[config.mk]
export PLATFORM = asap7
export DESIGN_NAME = hack_boot_loader
export DESIGN_NICKNAME = d
export VERILOG_FILES = /design/src/rtl/hack_boot_pkg.sv /design/src/rtl/hack_boot_loader_word_asm.sv /design/src/rtl/hack_boot_loader.sv
export SDC_FILE = /design/constraint.sdc
export NUM_CORES = 1
export LEC_CHECK = 0
export ABC_AREA = 1
export BUFFER_PORTS_ARGS = -buffer_cell BUFx4_ASAP7_75t_R
export CAP_MARGIN = 20
export CORE_UTILIZATION = 50
export CORNER = TC
export DETAILED_ROUTE_END_ITERATION = 12
export GPL_TIMING_DRIVEN = 0
export PLACE_DENSITY = 0.67
export SLEW_MARGIN = 20
export SYNTH_ARGS = -nofsm -noshare
export SYNTH_HDL_FRONTEND = slang
export SYNTH_SLANG_ARGS = --single-unit
[constraint.sdc]
# times in ps, capacitances in fF
create_clock -name clk -period 729 [get_ports clk]
set_input_delay 109.35 -clock clk [delete_from_list [all_inputs] [get_ports clk]]
set_output_delay 109.35 -clock clk [all_outputs]
set_load 5 [all_outputs]
[src/rtl/hack_boot_pkg.sv]
// Shared definitions for the Hack boot loader.
//   ADDR_W_DEF : default ROM address width (ROM_DEPTH = 2**ADDR_W_DEF words)
//   HDR_BYTES  : length header bytes (LEN_HI, LEN_LO)
//   CK_BYTES   : trailing checksum bytes (non-zero only with BOOT_CHECKSUM_EN)
//   boot_state_t : loader FSM states; CK_HI/CK_LO exist only with BOOT_CHECKSUM_EN
// Build option: define BOOT_CHECKSUM_EN to expect and verify a 16-bit image checksum.
package hack_boot_pkg;

    localparam int ADDR_W_DEF = 15;
    localparam int ROM_DEPTH  = 2 ** ADDR_W_DEF;
    localparam int HDR_BYTES  = 2;
`ifdef BOOT_CHECKSUM_EN
    localparam int CK_BYTES   = 2;
`else
    localparam int CK_BYTES   = 0;
`endif

    typedef enum logic [3:0] {
        ST_IDLE,
        ST_LEN_HI,
        ST_LEN_LO,
        ST_W_HI,
        ST_W_LO,
`ifdef BOOT_CHECKSUM_EN
        ST_CK_HI,
        ST_CK_LO,
`endif
        ST_RUN,
        ST_ERROR
    } boot_state_t;

    // States in which the loader is consuming image bytes.
    function automatic logic is_loading(input boot_state_t s);
        return (s != ST_IDLE) && (s != ST_RUN) && (s != ST_ERROR);
    endfunction

endpackage

[src/rtl/hack_boot_loader_word_asm.sv]
// boot_word_assembler: joins the hi and lo image bytes into a 16-bit ROM word.
//   clk, reset  : system clock, async active-high reset
//   clear       : drop any latched hi byte (reload request)
//   hi_load     : capture byte_in as the high byte
//   lo_load     : combine latched hi byte with byte_in and present the word
//   byte_in     : incoming image byte
//   word        : last assembled word; holds until the next lo_load
//   word_valid  : one-cycle pulse in the cycle after lo_load
module boot_word_assembler (
    input  logic        clk,
    input  logic        reset,
    input  logic        clear,
    input  logic        hi_load,
    input  logic        lo_load,
    input  logic [7:0]  byte_in,
    output logic [15:0] word,
    output logic        word_valid
);

    logic [7:0] hi_q;

    always_ff @(posedge clk or posedge reset) begin
        if (reset) begin
            hi_q       <= 8'd0;
            word       <= 16'd0;
            word_valid <= 1'b0;
        end else begin
            word_valid <= 1'b0;
            if (clear) begin
                hi_q <= 8'd0;
            end else begin
                if (hi_load) begin
                    hi_q <= byte_in;
                end
                if (lo_load) begin
                    word       <= {hi_q, byte_in};
                    word_valid <= 1'b1;
                end
            end
        end
    end

endmodule

[src/rtl/hack_boot_loader.sv]
// hack_boot_loader: holds the Hack CPU in reset, loads a length-prefixed
// program image from a byte stream into instruction ROM, then releases the CPU.
// A start pulse re-arms the loader for a new image without a system reset.
//   clk, reset           : system clock, async active-high reset
//   rx_valid/rx_data     : incoming image byte; rx_ready accepts it
//   start                : one-cycle reload request (ignored in IDLE)
//   rom_we/addr/wdata    : one write strobe per assembled word
//   cpu_reset            : high while not running a loaded image
//   busy / done / err    : loading / running / load failed
// Build option: BOOT_CHECKSUM_EN adds the trailing CK_HI/CK_LO checksum bytes.
//
// state   | meaning
// IDLE    | first cycle out of reset
// LEN_HI  | waiting for word-count high byte
// LEN_LO  | waiting for word-count low byte, range check
// W_HI    | waiting for word high byte
// W_LO    | waiting for word low byte, issues ROM write
// CK_HI   | waiting for checksum high byte (BOOT_CHECKSUM_EN)
// CK_LO   | waiting for checksum low byte, compare (BOOT_CHECKSUM_EN)
// RUN     | image loaded, CPU released
// ERROR   | bad length or checksum, CPU held in reset
module hack_boot_loader
    import hack_boot_pkg::*;
#(
    parameter int ADDR_W = ADDR_W_DEF
) (
    input  logic              clk,
    input  logic              reset,
    input  logic              rx_valid,
    input  logic [7:0]        rx_data,
    output logic              rx_ready,
    input  logic              start,
    output logic              rom_we,
    output logic [ADDR_W-1:0] rom_addr,
    output logic [15:0]       rom_wdata,
    output logic              cpu_reset,
    output logic              busy,
    output logic              done,
    output logic              err
);

    localparam logic [63:0]     DEPTH_L = 64'd1 << ADDR_W;
    localparam logic [ADDR_W:0] IDX_ONE = {{ADDR_W{1'b0}}, 1'b1};
`ifdef BOOT_CHECKSUM_EN
    localparam boot_state_t     ST_AFTER_WORDS = ST_CK_HI;
`else
    localparam boot_state_t     ST_AFTER_WORDS = ST_RUN;
`endif

    boot_state_t     state;
    boot_state_t     state_nxt;
    logic [7:0]      len_hi_q;
    logic [ADDR_W:0] len_q;
    logic [ADDR_W:0] index_q;
    logic [ADDR_W:0] index_nxt;
    logic [15:0]     sum_q;
`ifdef BOOT_CHECKSUM_EN
    logic [7:0]      ck_hi_q;
`endif
    logic [63:0]     n_wide;
    logic            start_eff;
    logic            acc;
    logic            len_over;
    logic            len_zero;
    logic            last_word;
    logic [15:0]     word;
    logic            word_valid;

    // start wins over a byte offered in the same cycle.
    assign start_eff = start && (state != ST_IDLE);
    assign acc       = rx_valid && rx_ready && !start;
    assign n_wide    = {48'd0, len_hi_q, rx_data};
    assign len_over  = n_wide > DEPTH_L;
    assign len_zero  = n_wide == 64'd0;
    assign index_nxt = index_q + IDX_ONE;
    assign last_word = index_nxt == len_q;

    boot_word_assembler u_word_asm (
        .clk        (clk),
        .reset      (reset),
        .clear      (start_eff),
        .hi_load    (acc && (state == ST_W_HI)),
        .lo_load    (acc && (state == ST_W_LO)),
        .byte_in    (rx_data),
        .word       (word),
        .word_valid (word_valid)
    );

    assign rom_we    = word_valid;
    assign rom_wdata = word;

    always_comb begin
        state_nxt = state;
        if (start_eff) begin
            state_nxt = ST_LEN_HI;
        end else begin
            unique case (state)
                ST_IDLE:   state_nxt = ST_LEN_HI;
                ST_LEN_HI: if (acc) state_nxt = ST_LEN_LO;
                ST_LEN_LO: begin
                    if (acc) begin
                        if (len_over)      state_nxt = ST_ERROR;
                        else if (len_zero) state_nxt = ST_AFTER_WORDS;
                        else               state_nxt = ST_W_HI;
                    end
                end
                ST_W_HI:   if (acc) state_nxt = ST_W_LO;
                ST_W_LO:   if (acc) state_nxt = last_word ? ST_AFTER_WORDS : ST_W_HI;
`ifdef BOOT_CHECKSUM_EN
                ST_CK_HI:  if (acc) state_nxt = ST_CK_LO;
                ST_CK_LO:  if (acc) state_nxt = ({ck_hi_q, rx_data} == sum_q) ? ST_RUN : ST_ERROR;
`endif
                ST_RUN:    state_nxt = ST_RUN;
                ST_ERROR:  state_nxt = ST_ERROR;
                default:   state_nxt = ST_IDLE;
            endcase
        end
    end

    always_ff @(posedge clk or posedge reset) begin
        if (reset) begin
            state     <= ST_IDLE;
            rx_ready  <= 1'b0;
            busy      <= 1'b0;
            done      <= 1'b0;
            err       <= 1'b0;
            cpu_reset <= 1'b1;
            rom_addr  <= '0;
            len_hi_q  <= 8'd0;
            len_q     <= '0;
            index_q   <= '0;
            sum_q     <= 16'd0;
`ifdef BOOT_CHECKSUM_EN
            ck_hi_q   <= 8'd0;
`endif
        end else begin
            state     <= state_nxt;
            rx_ready  <= is_loading(state_nxt);
            busy      <= is_loading(state_nxt);
            done      <= state_nxt == ST_RUN;
            err       <= state_nxt == ST_ERROR;
            // Registered from the current state, so it releases one cycle
            // after RUN is entered, after the final ROM write strobe.
            cpu_reset <= state != ST_RUN;

            if (start_eff) begin
                index_q <= '0;
                sum_q   <= 16'd0;
            end else begin
                // The word lands one cycle after its low byte; CK_LO is at
                // least two cycles later, so the sum is complete by then.
                if (word_valid) begin
                    sum_q <= sum_q + word;
                end
                if (acc) begin
                    unique case (state)
                        ST_LEN_HI: len_hi_q <= rx_data;
                        ST_LEN_LO: begin
                            len_q   <= n_wide[ADDR_W:0];
                            index_q <= '0;
                        end
                        ST_W_LO: begin
                            rom_addr <= index_q[ADDR_W-1:0];
                            index_q  <= index_nxt;
                        end
`ifdef BOOT_CHECKSUM_EN
                        ST_CK_HI:  ck_hi_q <= rx_data;
`endif
                        default: ;
                    endcase
                end
            end
        end
    end

endmodule

==> impl_metrics.xml, run 1 <==
<?xml version="1.0" encoding="UTF-8"?>
<metrics>
  <group name="clock_network">
    <metric name="clkSinkCount" unit="">87</metric>
    <metric name="post_cts_resize_count" unit="">0</metric>
    <metric name="cts_tree" unit="">done</metric>
    <metric name="cts_hold_buffers" unit="">0</metric>
    <metric name="cts.clk_slew.worst_paths" unit="ps">29</metric>
    <metric name="cts_buffers" unit="">9</metric>
    <metric name="htree_num_levels" unit="">3</metric>
    <metric name="cts_root_buffer" unit="">BUFx4_ASAP7_75t_R</metric>
    <metric name="clock_latency" unit="ps">66</metric>
    <metric name="post_cts.repair.setup_buffers" unit="">0</metric>
    <metric name="cts_buffer_depth" unit="">2</metric>
  </group>
  <group name="grt">
    <metric name="gr-usage-m2" unit="">0.206</metric>
    <metric name="globalRoute.busiestLayer" unit="">M3</metric>
    <metric name="grt_pass1_wl" unit="mm">2.33</metric>
    <metric name="grt_util_m4" unit="">0.0201</metric>
    <metric name="globalRouteOverflowTotal" unit="">0</metric>
    <metric name="grt_pass1_vias" unit="">4726</metric>
    <metric name="grt.total_usage" unit="">0.0947</metric>
    <metric name="largest_net_degree_at_the_start_of_global_routing" unit="">26</metric>
    <metric name="use_m3" unit="">0.206</metric>
  </group>
  <group name="floorplan">
    <metric name="core-area" unit="um^2">142</metric>
    <metric name="initial_core_util" unit="">0.508</metric>
    <metric name="floorplan.die.height" unit="um">14.0</metric>
    <metric name="die_w" unit="um">14.0</metric>
    <metric name="die_area" unit="um^2">196</metric>
    <metric name="ioPinCount" unit="">49</metric>
    <metric name="rows" unit="">44</metric>
  </group>
  <group name="logic_synthesis">
    <metric name="yosys_register_bits" unit="">87</metric>
    <metric name="avg_synthesized_cell_area" unit="um^2">0.135</metric>
    <metric name="synthesis.area" unit="um^2">72.0</metric>
    <metric name="synthesis.yosys.warnings" unit="">1</metric>
    <metric name="synth_cell_types" unit="">27</metric>
    <metric name="synth_seq_area_share" unit="">0.458</metric>
    <metric name="synthCells" unit="">533</metric>
  </group>
  <group name="pwr">
    <metric name="total_leakage_power" unit="uW">0.0655</metric>
    <metric name="vdd_drop_max" unit="V">0.00148</metric>
    <metric name="power_density" unit="mW/mm^2">4490</metric>
  </group>
  <group name="sta">
    <metric name="slew_at_the_pin_closest_to_its_max_slew_limit" unit="ps">72.8</metric>
    <metric name="finalSetupTns" unit="ps">0</metric>
    <metric name="setup-violations-final" unit="">0</metric>
    <metric name="fmaxAchievable" unit="GHz">2.35</metric>
    <metric name="timing.clock.skew" unit="ps">4.54</metric>
    <metric name="unrepaired_setup_endpoints_after_global_routing" unit="">false</metric>
    <metric name="final-max-slew-violation-count" unit="">0</metric>
    <metric name="finalWorstSetupSlack" unit="ps">303</metric>
    <metric name="slew_headroom" unit="">0.772</metric>
    <metric name="finalWorstPathRequiredPeriod" unit="ps">426</metric>
    <metric name="fin_crit_share" unit="">0.585</metric>
    <metric name="timing_hold_violations_final" unit="">0</metric>
  </group>
  <group name="route">
    <metric name="dr_total_vias" unit="">5096</metric>
    <metric name="ant_nets" unit="">0</metric>
    <metric name="drt-initial-drc-count" unit="">92</metric>
    <metric name="pre_antenna_drt_iters" unit="">3</metric>
    <metric name="detail_route.drc_violations" unit="">0</metric>
    <metric name="post_drt_wl_per_cell" unit="um">1.91</metric>
    <metric name="viasPerCell" unit="">6.59</metric>
    <metric name="totalWireLength" unit="mm">1.47</metric>
  </group>
  <group name="critical_path">
    <metric name="worstPathRequired" unit="ps">777</metric>
    <metric name="worst_ep_arrival_time" unit="ps">474</metric>
    <metric name="timing.critical_path.slowest_cell_delay" unit="ps">88</metric>
    <metric name="cp_max_fo" unit="">6</metric>
    <metric name="end_kind" unit="">flip-flop</metric>
    <metric name="r2r-start" unit="">index_q[1]</metric>
    <metric name="cp.buffers_inverters" unit="">1</metric>
    <metric name="crit_path_start_kind" unit="">flip-flop</metric>
    <metric name="crit-reg2reg-capture" unit="">busy</metric>
    <metric name="worst-setup-path-type" unit="">reg -&gt; reg</metric>
    <metric name="reg2regPathDepth" unit="">14</metric>
    <metric name="crit_chain" unit="">NOR2x2, NAND2x2, NOR2x1, NAND2x1, INVx2, NOR2x1, XOR2x2, NAND2x1, NOR2x1, NAND3x1, AOI21x1, OAI21x1, NOR2x2, AOI21x1</metric>
    <metric name="reg2reg_slack" unit="ps">303</metric>
    <metric name="crit_top_cell" unit="">NOR2x1_ASAP7_75t_R</metric>
    <metric name="crit_path_top_delay_cell" unit="">DFFASRHQNx1_ASAP7_75t_R</metric>
    <metric name="crit_family" unit="">simple AND/OR/NAND/NOR gates</metric>
  </group>
  <group name="finish">
    <metric name="final_core_area_utilization" unit="">0.605</metric>
    <metric name="layout_area_overhead" unit="%">19.1</metric>
    <metric name="nets" unit="">693</metric>
    <metric name="nFillCells" unit="">787</metric>
    <metric name="n_antenna_cell" unit="">0</metric>
    <metric name="layout.cells.most_common_list" unit="">INVx1_ASAP7_75t_R, DFFASRHQNx1_ASAP7_75t_R, TIEHIx1_ASAP7_75t_R</metric>
    <metric name="drive_gt1_frac" unit="">0.203</metric>
    <metric name="mostFrequentLayoutCell" unit="">INVx1_ASAP7_75t_R</metric>
  </group>
  <group name="place">
    <metric name="dp_hpwl" unit="mm">1.14</metric>
    <metric name="place_ws" unit="ps">305</metric>
    <metric name="numPortBuffers" unit="">48</metric>
    <metric name="globalplace.congestion" unit="">0.532</metric>
  </group>
  <group name="job">
    <metric name="max_cap_violations" unit="">0</metric>
  </group>
  <group name="run_status">
    <metric name="outcome" unit="">complete, no violations</metric>
  </group>
  <group name="worst_hold_path">
    <metric name="holdCritPathClass" unit="">in -&gt; async</metric>
  </group>
</metrics>
[flip-flops by register name, summed over array words and instances (netlist names)]
register,cells
u_word_asm.word,16
busy,1
state,3
u_word_asm.word_valid,1
index_q,16
err,1
u_word_asm.hi_q,8
done,1
rom_addr,15
cpu_reset,1
len_hi_q,8
len_q,16
[stage by stage]
| stage | area (um^2) | std cells | hold slack [ps] | power (uW) |
|---|---|---|---|---|
| floorplan | 75.7 | 619 | 56.2 | 277 |
| detailed placement | 84.2 | 758 | 59.6 | 305 |
| CTS | 85.8 | 773 | 53.6 | 386 |
| global placement | 83.2 | 755 | 58.8 | 302 |
| finish | 85.8 | 773 | 53.1 | 385 |
| global route | 85.8 | 773 | 49.6 | 400 |
[cells by family (layout without fill, tap and decap cells)]
logic type / count (synthesis) / in the layout / share of synthesized area
simple gates: 173 / 173 / 0.233
flops: 87 / 87 / 0.458
other cells: 1 / 87 / 0.000608
buf+inv: 133 / 199 / 0.0930
xor+xnor: 19 / 19 / 0.0423
compound gates: 120 / 120 / 0.173
[synth_stat cells (all sizes together)]
master,count,area [um^2]
INV,110,4.83
DFFASRHQN,87,33.0
AND3,51,4.46
AO21,48,4.20
NOR2,48,4.49
NAND2,44,4.08
AO32,23,2.68
BUF,23,1.87
OAI21,20,2.33
XOR2,18,2.89
AOI21,17,1.98
OA21,11,1.12
AND2,8,0.700
NAND3,8,1.28
NOR3,6,0.962
OR4,3,0.306
AND4,2,0.204
OR3,2,0.175
AND5,1,0.117
OA211,1,0.117
TIEHI,1,0.0437
XNOR2,1,0.160
[worst max path at each step]
stage                           from         to  slack (ps)  depth (start not counted)
after floorplan                reset  cpu_reset         287                          1
after global placement         reset  cpu_reset         168                          2
after detailed placement  index_q[1]       busy         305                         14
after CTS                 index_q[1]       busy         304                         14
after global routing      index_q[1]       busy         288                         14
final                     index_q[1]       busy         303                         14
[routing by layer]
metal,share of wire,routed length (um),vias to the layer above
M2,0.36,530,2851
M4,0.080,118,41
M3,0.53,788,281
M1,-,-,1923
M6,0,0,0
M5,0.024,36,0
M7,0,0,-
[where the power goes]
| group | switching (uW) | total [uW] | internal [uW] |
|---|---|---|---|
| Sequential | 20.7 | 152 | 131 |
| Combinational | 84.9 | 150 | 65.4 |
| Clock | 50.7 | 82.9 | 32.2 |
[area by class of cell]
cell class,count,area [um^2],share of cell area
plain buffers,23,1.87,0.0218
tie cells,87,3.81,0.0444
clock inverters,4,0.365,0.00425
flip-flops and latches,87,33.0,0.385
well taps,88,2.57,0.0299
repair buffers,51,5.86,0.0683
inverters,110,4.86,0.0566
clock buffers,11,1.20,0.0139
multi-input cells,312,32.3,0.376
(Power assumes the default switching activity.)
==> run 2: changes to the inputs <==
==> constraint.sdc (replaced) <==
# times in ps, capacitances in fF
create_clock -name clk -period 406 [get_ports clk]
set_input_delay 60.9 -clock clk [delete_from_list [all_inputs] [get_ports clk]]
set_output_delay 60.9 -clock clk [all_outputs]
set_load 5 [all_outputs]
==> run 2 against run 1 <==
  * Non-clock buffer count is 10 higher
  * Die area stayed put
  * Clock skew is 0.23 ps lower
  * Final cell count is 1.3% higher
  * Critical path depth is 1 higher
  * Combinational power is 81% higher
  * Count of clock-buffer cells in the layout stayed put
  * Setup slack worse by 290 ps
  * Hold slack worse by 47 ps
  * Fmax is 8.2% higher
  * Cell area is 1.3% higher
  * Largest cell class unchanged
==> impl_metrics.xml, run 2 (synthesized netlist as in run 1, its figures left out) <==
<?xml version="1.0" encoding="UTF-8"?>
<metrics>
  <group name="sta">
    <metric name="setup-violations-final" unit="">0</metric>
    <metric name="slew_at_the_pin_closest_to_its_max_slew_limit" unit="ps">72.9</metric>
    <metric name="finalWorstPathRequiredPeriod" unit="ps">394</metric>
    <metric name="final-max-slew-violation-count" unit="">0</metric>
    <metric name="fmaxAchievable" unit="GHz">2.54</metric>
    <metric name="timing_hold_violations_final" unit="">0</metric>
    <metric name="timing.clock.skew" unit="ps">4.31</metric>
    <metric name="slew_headroom" unit="">0.772</metric>
    <metric name="finalSetupTns" unit="ps">0</metric>
    <metric name="fin_crit_share" unit="">0.970</metric>
    <metric name="unrepaired_setup_endpoints_after_global_routing" unit="">false</metric>
  </group>
  <group name="clock_network">
    <metric name="cts_buffers" unit="">9</metric>
    <metric name="htree_num_levels" unit="">3</metric>
    <metric name="cts_buffer_depth" unit="">2</metric>
    <metric name="cts.clk_slew.worst_paths" unit="ps">28</metric>
    <metric name="clkSinkCount" unit="">87</metric>
    <metric name="cts_hold_buffers" unit="">0</metric>
    <metric name="cts_root_buffer" unit="">BUFx4_ASAP7_75t_R</metric>
    <metric name="clock_latency" unit="ps">65</metric>
    <metric name="cts_tree" unit="">done</metric>
  </group>
  <group name="place">
    <metric name="numPortBuffers" unit="">48</metric>
    <metric name="globalplace.congestion" unit="">0.532</metric>
    <metric name="dp_hpwl" unit="mm">1.14</metric>
    <metric name="placed_instances" unit="">758</metric>
  </group>
  <group name="grt">
    <metric name="grt_pass1_vias" unit="">4753</metric>
    <metric name="grt.total_usage" unit="">0.0950</metric>
    <metric name="gr-usage-m2" unit="">0.207</metric>
    <metric name="largest_net_degree_at_the_start_of_global_routing" unit="">26</metric>
    <metric name="use_m3" unit="">0.206</metric>
    <metric name="globalRoute.busiestLayer" unit="">M2</metric>
    <metric name="grt_pass1_wl" unit="mm">2.34</metric>
    <metric name="grt_util_m4" unit="">0.0201</metric>
    <metric name="globalRouteOverflowTotal" unit="">0</metric>
  </group>
  <group name="floorplan">
    <metric name="floorplan.die.height" unit="um">14.0</metric>
    <metric name="rows" unit="">44</metric>
    <metric name="die_w" unit="um">14.0</metric>
    <metric name="die_area" unit="um^2">196</metric>
    <metric name="initial_core_util" unit="">0.508</metric>
    <metric name="core-area" unit="um^2">142</metric>
    <metric name="ioPinCount" unit="">49</metric>
  </group>
  <group name="critical_path">
    <metric name="crit_chain" unit="">BUFx6f, NOR2x2, NAND2x2, NOR2x2, AOI21x1, NOR2x1, XOR2x2, NAND2x1, NOR2x1, NAND2x1, OAI21x1, AOI21x1, NOR2x1, NOR2x2, AOI21x1</metric>
    <metric name="crit_path_start_kind" unit="">flip-flop</metric>
    <metric name="r2r-start" unit="">index_q[0]</metric>
    <metric name="crit_path_start" unit="">index_q[0]</metric>
    <metric name="worst-setup-path-type" unit="">reg -&gt; reg</metric>
    <metric name="timing.critical_path.slowest_cell_delay" unit="ps">62</metric>
    <metric name="cp_max_fo" unit="">7</metric>
    <metric name="end_kind" unit="">flip-flop</metric>
    <metric name="worstPathRequired" unit="ps">454</metric>
    <metric name="crit_path_top_delay_cell" unit="">DFFASRHQNx1_ASAP7_75t_R</metric>
    <metric name="worst_ep_arrival_time" unit="ps">442</metric>
  </group>
  <group name="worst_hold_path">
    <metric name="holdCritPathClass" unit="">in -&gt; async</metric>
  </group>
  <group name="finish">
    <metric name="layout_area_overhead" unit="%">20.7</metric>
    <metric name="multiInputGateArea" unit="um^2">32.5</metric>
    <metric name="n_antenna_cell" unit="">0</metric>
    <metric name="drive_gt1_frac" unit="">0.220</metric>
    <metric name="nFillCells" unit="">783</metric>
    <metric name="layout.cells.most_common_list" unit="">INVx1_ASAP7_75t_R, DFFASRHQNx1_ASAP7_75t_R, TIEHIx1_ASAP7_75t_R</metric>
    <metric name="final-instance-count-excl-fill" unit="">783</metric>
    <metric name="layout.area.seq" unit="um^2">33.0</metric>
    <metric name="nets" unit="">703</metric>
    <metric name="mostFrequentLayoutCell" unit="">INVx1_ASAP7_75t_R</metric>
    <metric name="biggestRegsByFlops" unit="">index_q (16), len_q (16), u_word_asm.word (16)</metric>
  </group>
  <group name="route">
    <metric name="detail_route.wirelength.m2" unit="um">533</metric>
    <metric name="m3_length" unit="um">791</metric>
    <metric name="wl_m4" unit="um">124</metric>
    <metric name="dr_total_vias" unit="">5151</metric>
    <metric name="ant_nets" unit="">0</metric>
    <metric name="detail_route.drc_violations" unit="">0</metric>
    <metric name="viasPerCell" unit="">6.58</metric>
    <metric name="post_drt_wl_per_cell" unit="um">1.89</metric>
    <metric name="pre_antenna_drt_iters" unit="">2</metric>
    <metric name="totalWireLength" unit="mm">1.48</metric>
    <metric name="drt-initial-drc-count" unit="">107</metric>
  </group>
  <group name="pwr">
    <metric name="vdd_drop_max" unit="V">0.00265</metric>
    <metric name="cellInternalPower" unit="uW">412</metric>
    <metric name="total_leakage_power" unit="uW">0.0677</metric>
    <metric name="p_seq_frac" unit="">0.394</metric>
    <metric name="combinationalPowerShare" unit="">0.391</metric>
    <metric name="power_switching_share" unit="">0.405</metric>
    <metric name="total_switching_power" unit="uW">281</metric>
    <metric name="clkPwrFrac" unit="">0.215</metric>
    <metric name="power_density" unit="mW/mm^2">7970</metric>
  </group>
  <group name="job">
    <metric name="max_cap_violations" unit="">0</metric>
  </group>
  <group name="run_status">
    <metric name="outcome" unit="">complete, no violations</metric>
  </group>
</metrics>
-- run 2: cell types whose count changed in the layout (fill, tap and decap cells not counted), sizes merged --
cell,before,now
BUF,85,95
-- run 2: worst max-delay path, delay by kind of cell, from the launching register on --
| family | cells | cell delay, ps |
|---|---|---|
| xor gates and xnor gates | 1 | 40 |
| and+or+nand+nor | 9 | 175 |
| AOI/OAI and AO/OA | 4 | 69 |
| DFF | 1 | 62 |
| buffers and inverters | 1 | 24 |
-- run 2: timing repair --
item                       in CTS  in global routing
gates cloned                    0                  0
setup buffers                   5                  5
pin swaps                       1                  3
gates resized for setup         0                  4
setup endpoints to repair       1                  1
-- run 2: through the flow --
stage | worst slack, ps | cell area [um^2] | hold slack, ps | total power [uW] | util
2_1_floorplan | 12.9 | 75.7 | 56.2 | 498 | -
3_3_place_gp | -107 | 83.2 | 58.8 | 543 | 0.587
3_5_place_dp | -18.0 | 84.2 | 59.6 | 548 | 0.594
4_1_cts | 0.275 | 86.2 | 5.12 | 693 | 0.608
5_1_grt | 0.977 | 86.9 | 1.17 | 718 | 0.613
6_report | 12.0 | 86.9 | 5.86 | 693 | 0.613
-- run 2: worst paths after layout --
path | to | slack (ps) | depth (start not counted)
hold / removal | rom_addr[1] | 6 | 2
setup reg to reg | busy | 12 | 15
hold reg to reg | rom_addr[0] | 60 | 1
max in group asynchronous | state[2] | 274 | 5
setup / recovery | busy | 12 | 15
min in group clk | len_q[4] | 25 | 2
-- run 2: metal layers --
layer	up-vias	share of wire
M6	0	0
M3	306	0.53
M1	1943	-
M4	40	0.084
M5	0	0.023
M2	2862	0.36
M7	-	0
-- run 2: layout make-up --
type | instances | share of cell area
inverter | 110 | 0.0559
sequential | 87 | 0.380
tap | 88 | 0.0295
clock inverter | 4 | 0.00420
tie | 87 | 0.0438
buffer | 23 | 0.0215
clock buffer | 11 | 0.0138
timing repair buffer | 61 | 0.0775
multi-input combinational | 312 | 0.374
-- run 2: power groups by stage --
stage / registers, uW / clock network [uW] / logic [uW]
final: 273 / 149 / 271
after CTS: 273 / 150 / 270
after global placement: 279 / 0 / 264
after floorplan: 274 / 0 / 225
after global routing: 276 / 159 / 284
after detailed placement: 279 / 0 / 269
==> run 3: changes to the inputs <==
--- a/config.mk
+++ b/config.mk
@@ -12,8 +12,10 @@
 export CORNER = TC
 export DETAILED_ROUTE_END_ITERATION = 12
 export GPL_TIMING_DRIVEN = 0
-export PLACE_DENSITY = 0.67
+export PLACE_DENSITY = 0.7
 export SLEW_MARGIN = 20
 export SYNTH_ARGS = -nofsm -noshare
 export SYNTH_HDL_FRONTEND = slang
+export SYNTH_HIERARCHICAL = 1
+export SYNTH_MINIMUM_KEEP_SIZE = 0
 export SYNTH_SLANG_ARGS = --single-unit
==> run 3 against run 2 <==
  * Total power grew 6.6%
  * Non-clock buffer count rose by 10
  * Cell area increased by 9.8%
  * Clock power up 7%
  * Clock skew up 0.61 ps
  * Critical endpoint unchanged
  * Critical path type unchanged
  * Setup slack got worse by 2.0 ps
  * Utilization about the same
  * Flip-flop and latch count did not move
  * Synthesized cell count rose by 12%
  * Count of clock-buffer cells in the layout is the same
  * Synthesized area rose by 10%
  * Critical path depth is 1 lower
==> impl_metrics.xml, run 3 <==
<?xml version="1.0" encoding="UTF-8"?>
<metrics>
  <group name="run_status">
    <metric name="outcome" unit="">complete, no violations</metric>
  </group>
  <group name="route">
    <metric name="drt-initial-drc-count" unit="">105</metric>
    <metric name="post_drt_wl_per_cell" unit="um">1.84</metric>
    <metric name="pre_antenna_drt_iters" unit="">2</metric>
    <metric name="detail_route.drc_violations" unit="">0</metric>
    <metric name="totalWireLength" unit="mm">1.58</metric>
    <metric name="dr_total_vias" unit="">5615</metric>
    <metric name="ant_nets" unit="">0</metric>
    <metric name="viasPerCell" unit="">6.54</metric>
  </group>
  <group name="sta">
    <metric name="slew_at_the_pin_closest_to_its_max_slew_limit" unit="ps">214</metric>
    <metric name="setup-violations-final" unit="">0</metric>
    <metric name="slew_headroom" unit="">0.330</metric>
    <metric name="timing_hold_violations_final" unit="">0</metric>
    <metric name="fmaxAchievable" unit="GHz">2.53</metric>
    <metric name="final-max-slew-violation-count" unit="">0</metric>
    <metric name="timing.clock.skew" unit="ps">4.92</metric>
    <metric name="finalWorstPathRequiredPeriod" unit="ps">396</metric>
    <metric name="hold_ws" unit="ps">20.1</metric>
    <metric name="fin_crit_share" unit="">0.975</metric>
  </group>
  <group name="grt">
    <metric name="grt_pass1_wl" unit="mm">2.49</metric>
    <metric name="globalRouteOverflowTotal" unit="">0</metric>
    <metric name="largest_net_degree_at_the_start_of_global_routing" unit="">27</metric>
    <metric name="grt_pass1_vias" unit="">5082</metric>
    <metric name="grt.total_usage" unit="">0.0926</metric>
  </group>
  <group name="logic_synthesis">
    <metric name="avg_synthesized_cell_area" unit="um^2">0.133</metric>
    <metric name="synth_top_cell_area_share" unit="">0.416</metric>
    <metric name="compound_gate_fraction_of_synth_area" unit="">0.203</metric>
    <metric name="synth_commonest_cells" unit="">INVx1_ASAP7_75t_R, DFFASRHQNx1_ASAP7_75t_R, NOR2x1_ASAP7_75t_R, OAI21x1_ASAP7_75t_R, NAND2x1_ASAP7_75t_R</metric>
    <metric name="synthXorXnorAreaFrac" unit="">0.0202</metric>
    <metric name="synth_async_sr_flop_share" unit="">1.00</metric>
    <metric name="most_area_hungry_cell_type_in_the_yosys_netlist" unit="">DFFASRHQNx1_ASAP7_75t_R</metric>
    <metric name="post_synth_fa_ha_maj_area_fraction" unit="">0</metric>
    <metric name="combinational_family_with_the_most_area_after_synthesis" unit="">simple AND/OR/NAND/NOR gates</metric>
    <metric name="synth.top_cells.by_area" unit="">DFFASRHQNx1_ASAP7_75t_R, OAI21x1_ASAP7_75t_R, INVx1_ASAP7_75t_R</metric>
    <metric name="synthesis.area" unit="um^2">79.3</metric>
    <metric name="synthCells" unit="">596</metric>
    <metric name="yosys_register_bits" unit="">87</metric>
    <metric name="synth-simple-area-share" unit="">0.266</metric>
    <metric name="synth_seq_area_share" unit="">0.416</metric>
    <metric name="synthesis.yosys.warnings" unit="">33</metric>
    <metric name="synth_cell_types" unit="">31</metric>
    <metric name="yosys_most_used_dff" unit="">DFFASRHQNx1_ASAP7_75t_R</metric>
    <metric name="yosys.cell_count.top_type" unit="">INVx1_ASAP7_75t_R</metric>
  </group>
  <group name="floorplan">
    <metric name="initial_core_util" unit="">0.509</metric>
    <metric name="die_w" unit="um">14.6</metric>
    <metric name="rows" unit="">46</metric>
    <metric name="ioPinCount" unit="">49</metric>
    <metric name="core-area" unit="um^2">156</metric>
    <metric name="die_area" unit="um^2">213</metric>
    <metric name="floorplan.die.height" unit="um">14.6</metric>
  </group>
  <group name="pwr">
    <metric name="p_total" unit="uW">738</metric>
    <metric name="vdd_drop_max" unit="V">0.00262</metric>
    <metric name="power_density" unit="mW/mm^2">7740</metric>
    <metric name="total_leakage_power" unit="uW">0.0755</metric>
  </group>
  <group name="clock_network">
    <metric name="cts_root_buffer" unit="">BUFx4_ASAP7_75t_R</metric>
    <metric name="cts.clk_slew.worst_paths" unit="ps">29</metric>
    <metric name="clock_latency" unit="ps">67</metric>
    <metric name="cts_tree" unit="">done</metric>
    <metric name="htree_num_levels" unit="">3</metric>
    <metric name="cts_buffer_depth" unit="">2</metric>
    <metric name="clkSinkCount" unit="">87</metric>
    <metric name="cts_buffers" unit="">9</metric>
  </group>
  <group name="critical_path">
    <metric name="worst-setup-path-type" unit="">reg -&gt; reg</metric>
    <metric name="r2r-start" unit="">index_q[0]</metric>
    <metric name="worstPathRequired" unit="ps">454</metric>
    <metric name="crit_path_start_kind" unit="">flip-flop</metric>
    <metric name="worst_ep_arrival_time" unit="ps">444</metric>
    <metric name="reg2regPathDepth" unit="">14</metric>
    <metric name="end_kind" unit="">flip-flop</metric>
    <metric name="reg2reg_slack" unit="ps">10</metric>
    <metric name="crit-reg2reg-capture" unit="">busy</metric>
    <metric name="cp_max_fo" unit="">7</metric>
  </group>
  <group name="finish">
    <metric name="mostFrequentLayoutCell" unit="">INVx1_ASAP7_75t_R</metric>
    <metric name="n_antenna_cell" unit="">0</metric>
    <metric name="layout.cells.most_common_list" unit="">INVx1_ASAP7_75t_R, DFFASRHQNx1_ASAP7_75t_R, TIEHIx1_ASAP7_75t_R</metric>
    <metric name="drive_gt1_frac" unit="">0.216</metric>
    <metric name="final-instance-count-excl-fill" unit="">859</metric>
    <metric name="layout_area_overhead" unit="%">20.3</metric>
    <metric name="biggestRegsByFlops" unit="">index_q (16), len_q (16), u_word_asm/word (16)</metric>
    <metric name="nets" unit="">774</metric>
  </group>
  <group name="place">
    <metric name="placed_instances" unit="">824</metric>
    <metric name="numPortBuffers" unit="">48</metric>
    <metric name="dp_hpwl" unit="mm">1.25</metric>
    <metric name="globalplace.congestion" unit="">0.541</metric>
  </group>
  <group name="job">
    <metric name="max_cap_violations" unit="">0</metric>
  </group>
  <group name="worst_hold_path">
    <metric name="holdCritPathClass" unit="">in -&gt; async</metric>
  </group>
</metrics>
[run 3: cell count changes after synthesis, moves of 10 or more]
cell                 change
OAI21x1_ASAP7_75t_R     +35
AO21x1_ASAP7_75t_R      -10
AND3x1_ASAP7_75t_R      -11
NOR2x1_ASAP7_75t_R      +12
AOI21x1_ASAP7_75t_R     +18
[run 3: cells by family after synthesis]
family,count (synthesis)
flip-flops,87
buffers and inverters,143
AO/OA/AOI/OAI,148
XOR/XNOR,10
AND/OR/NAND/NOR,206
other,2
[run 3: power by group]
group | leakage, uW | internal [uW] | switching, uW
registers | 0.0130 | 229 | 37.8
logic | 0.0603 | 126 | 186
clock network | 0.00217 | 65.3 | 94.5
total | 0.0755 | 420 | 318
[run 3: critical path: stages, from the launching register on]
cell and delay, ps:
DFFASRHQNx1_ASAP7_75t_R 65, BUFx6f_ASAP7_75t_R 26, NOR2x2_ASAP7_75t_R 23, BUFx6f_ASAP7_75t_R 24, AND2x4_ASAP7_75t_R 24, NAND2x2_ASAP7_75t_R 18, NAND2x1_ASAP7_75t_R 24, XOR2x2_ASAP7_75t_R 32
NAND2x1_ASAP7_75t_R 13, NOR3x1_ASAP7_75t_R 17, NAND3x1_ASAP7_75t_R 25, AOI21x1_ASAP7_75t_R 14, OAI21x1_ASAP7_75t_R 30, NOR2x2_ASAP7_75t_R 20, AOI21x1_ASAP7_75t_R 16
[run 3: per-layer routing]
layer  wire (um)  vias to the layer above  track usage
M5            33                        0       0.0253
M6             0                        0            0
M7             0                        -            0
M3           822                      281        0.196
M1             -                     2153            -
M4           114                       38       0.0211
M2           610                     3143        0.208
[run 3: worst max-delay path by stage]
stage               startpoint   end  slack (ps)  depth (start not counted)
floorplan           index_q[1]   err          32                         12
global placement    index_q[1]  busy          -1                         12
detailed placement  index_q[1]  busy          -6                         12
CTS                 index_q[4]  busy           4                         13
global route        index_q[0]  busy          -1                         14
finish              index_q[0]  busy          10                         14
[run 3: area by class of cell]
| cell class | instances | area, um^2 |
|---|---|---|
| buffer | 24 | 2.06 |
| multi-input combinational | 364 | 39.1 |
| tap | 92 | 2.68 |
| fill | 835 | 60.3 |
| tie | 87 | 3.81 |
| clock buffer | 11 | 1.30 |
| timing repair buffer | 70 | 7.39 |
| clock inverter | 5 | 0.671 |
| inverter | 119 | 5.34 |
| sequential | 87 | 33.0 |
[run 3: timing repair]
action                     in CTS  in global routing
hold buffers                    0                  1
gates cloned                    0                  0
pin swaps                       0                  3
setup buffers                   1                 17
hold endpoints to repair        0                  2
setup endpoints to repair       3                  3
resized for setup               0                  4
[run 3: metrics by stage]
step | instance area [um^2] | worst slack (ps) | setup TNS [ps] | utilization
after CTS | 93.4 | 3.85 | 0 | 0.600
after global routing | 95.3 | -1.02 | -1.02 | 0.613
after detailed placement | 91.3 | -6.41 | -7.39 | 0.587
after global placement | 90.6 | -1.13 | -1.13 | 0.582
after floorplan | 83.0 | 31.7 | 0 | -
final | 95.3 | 9.97 | 0 | 0.613
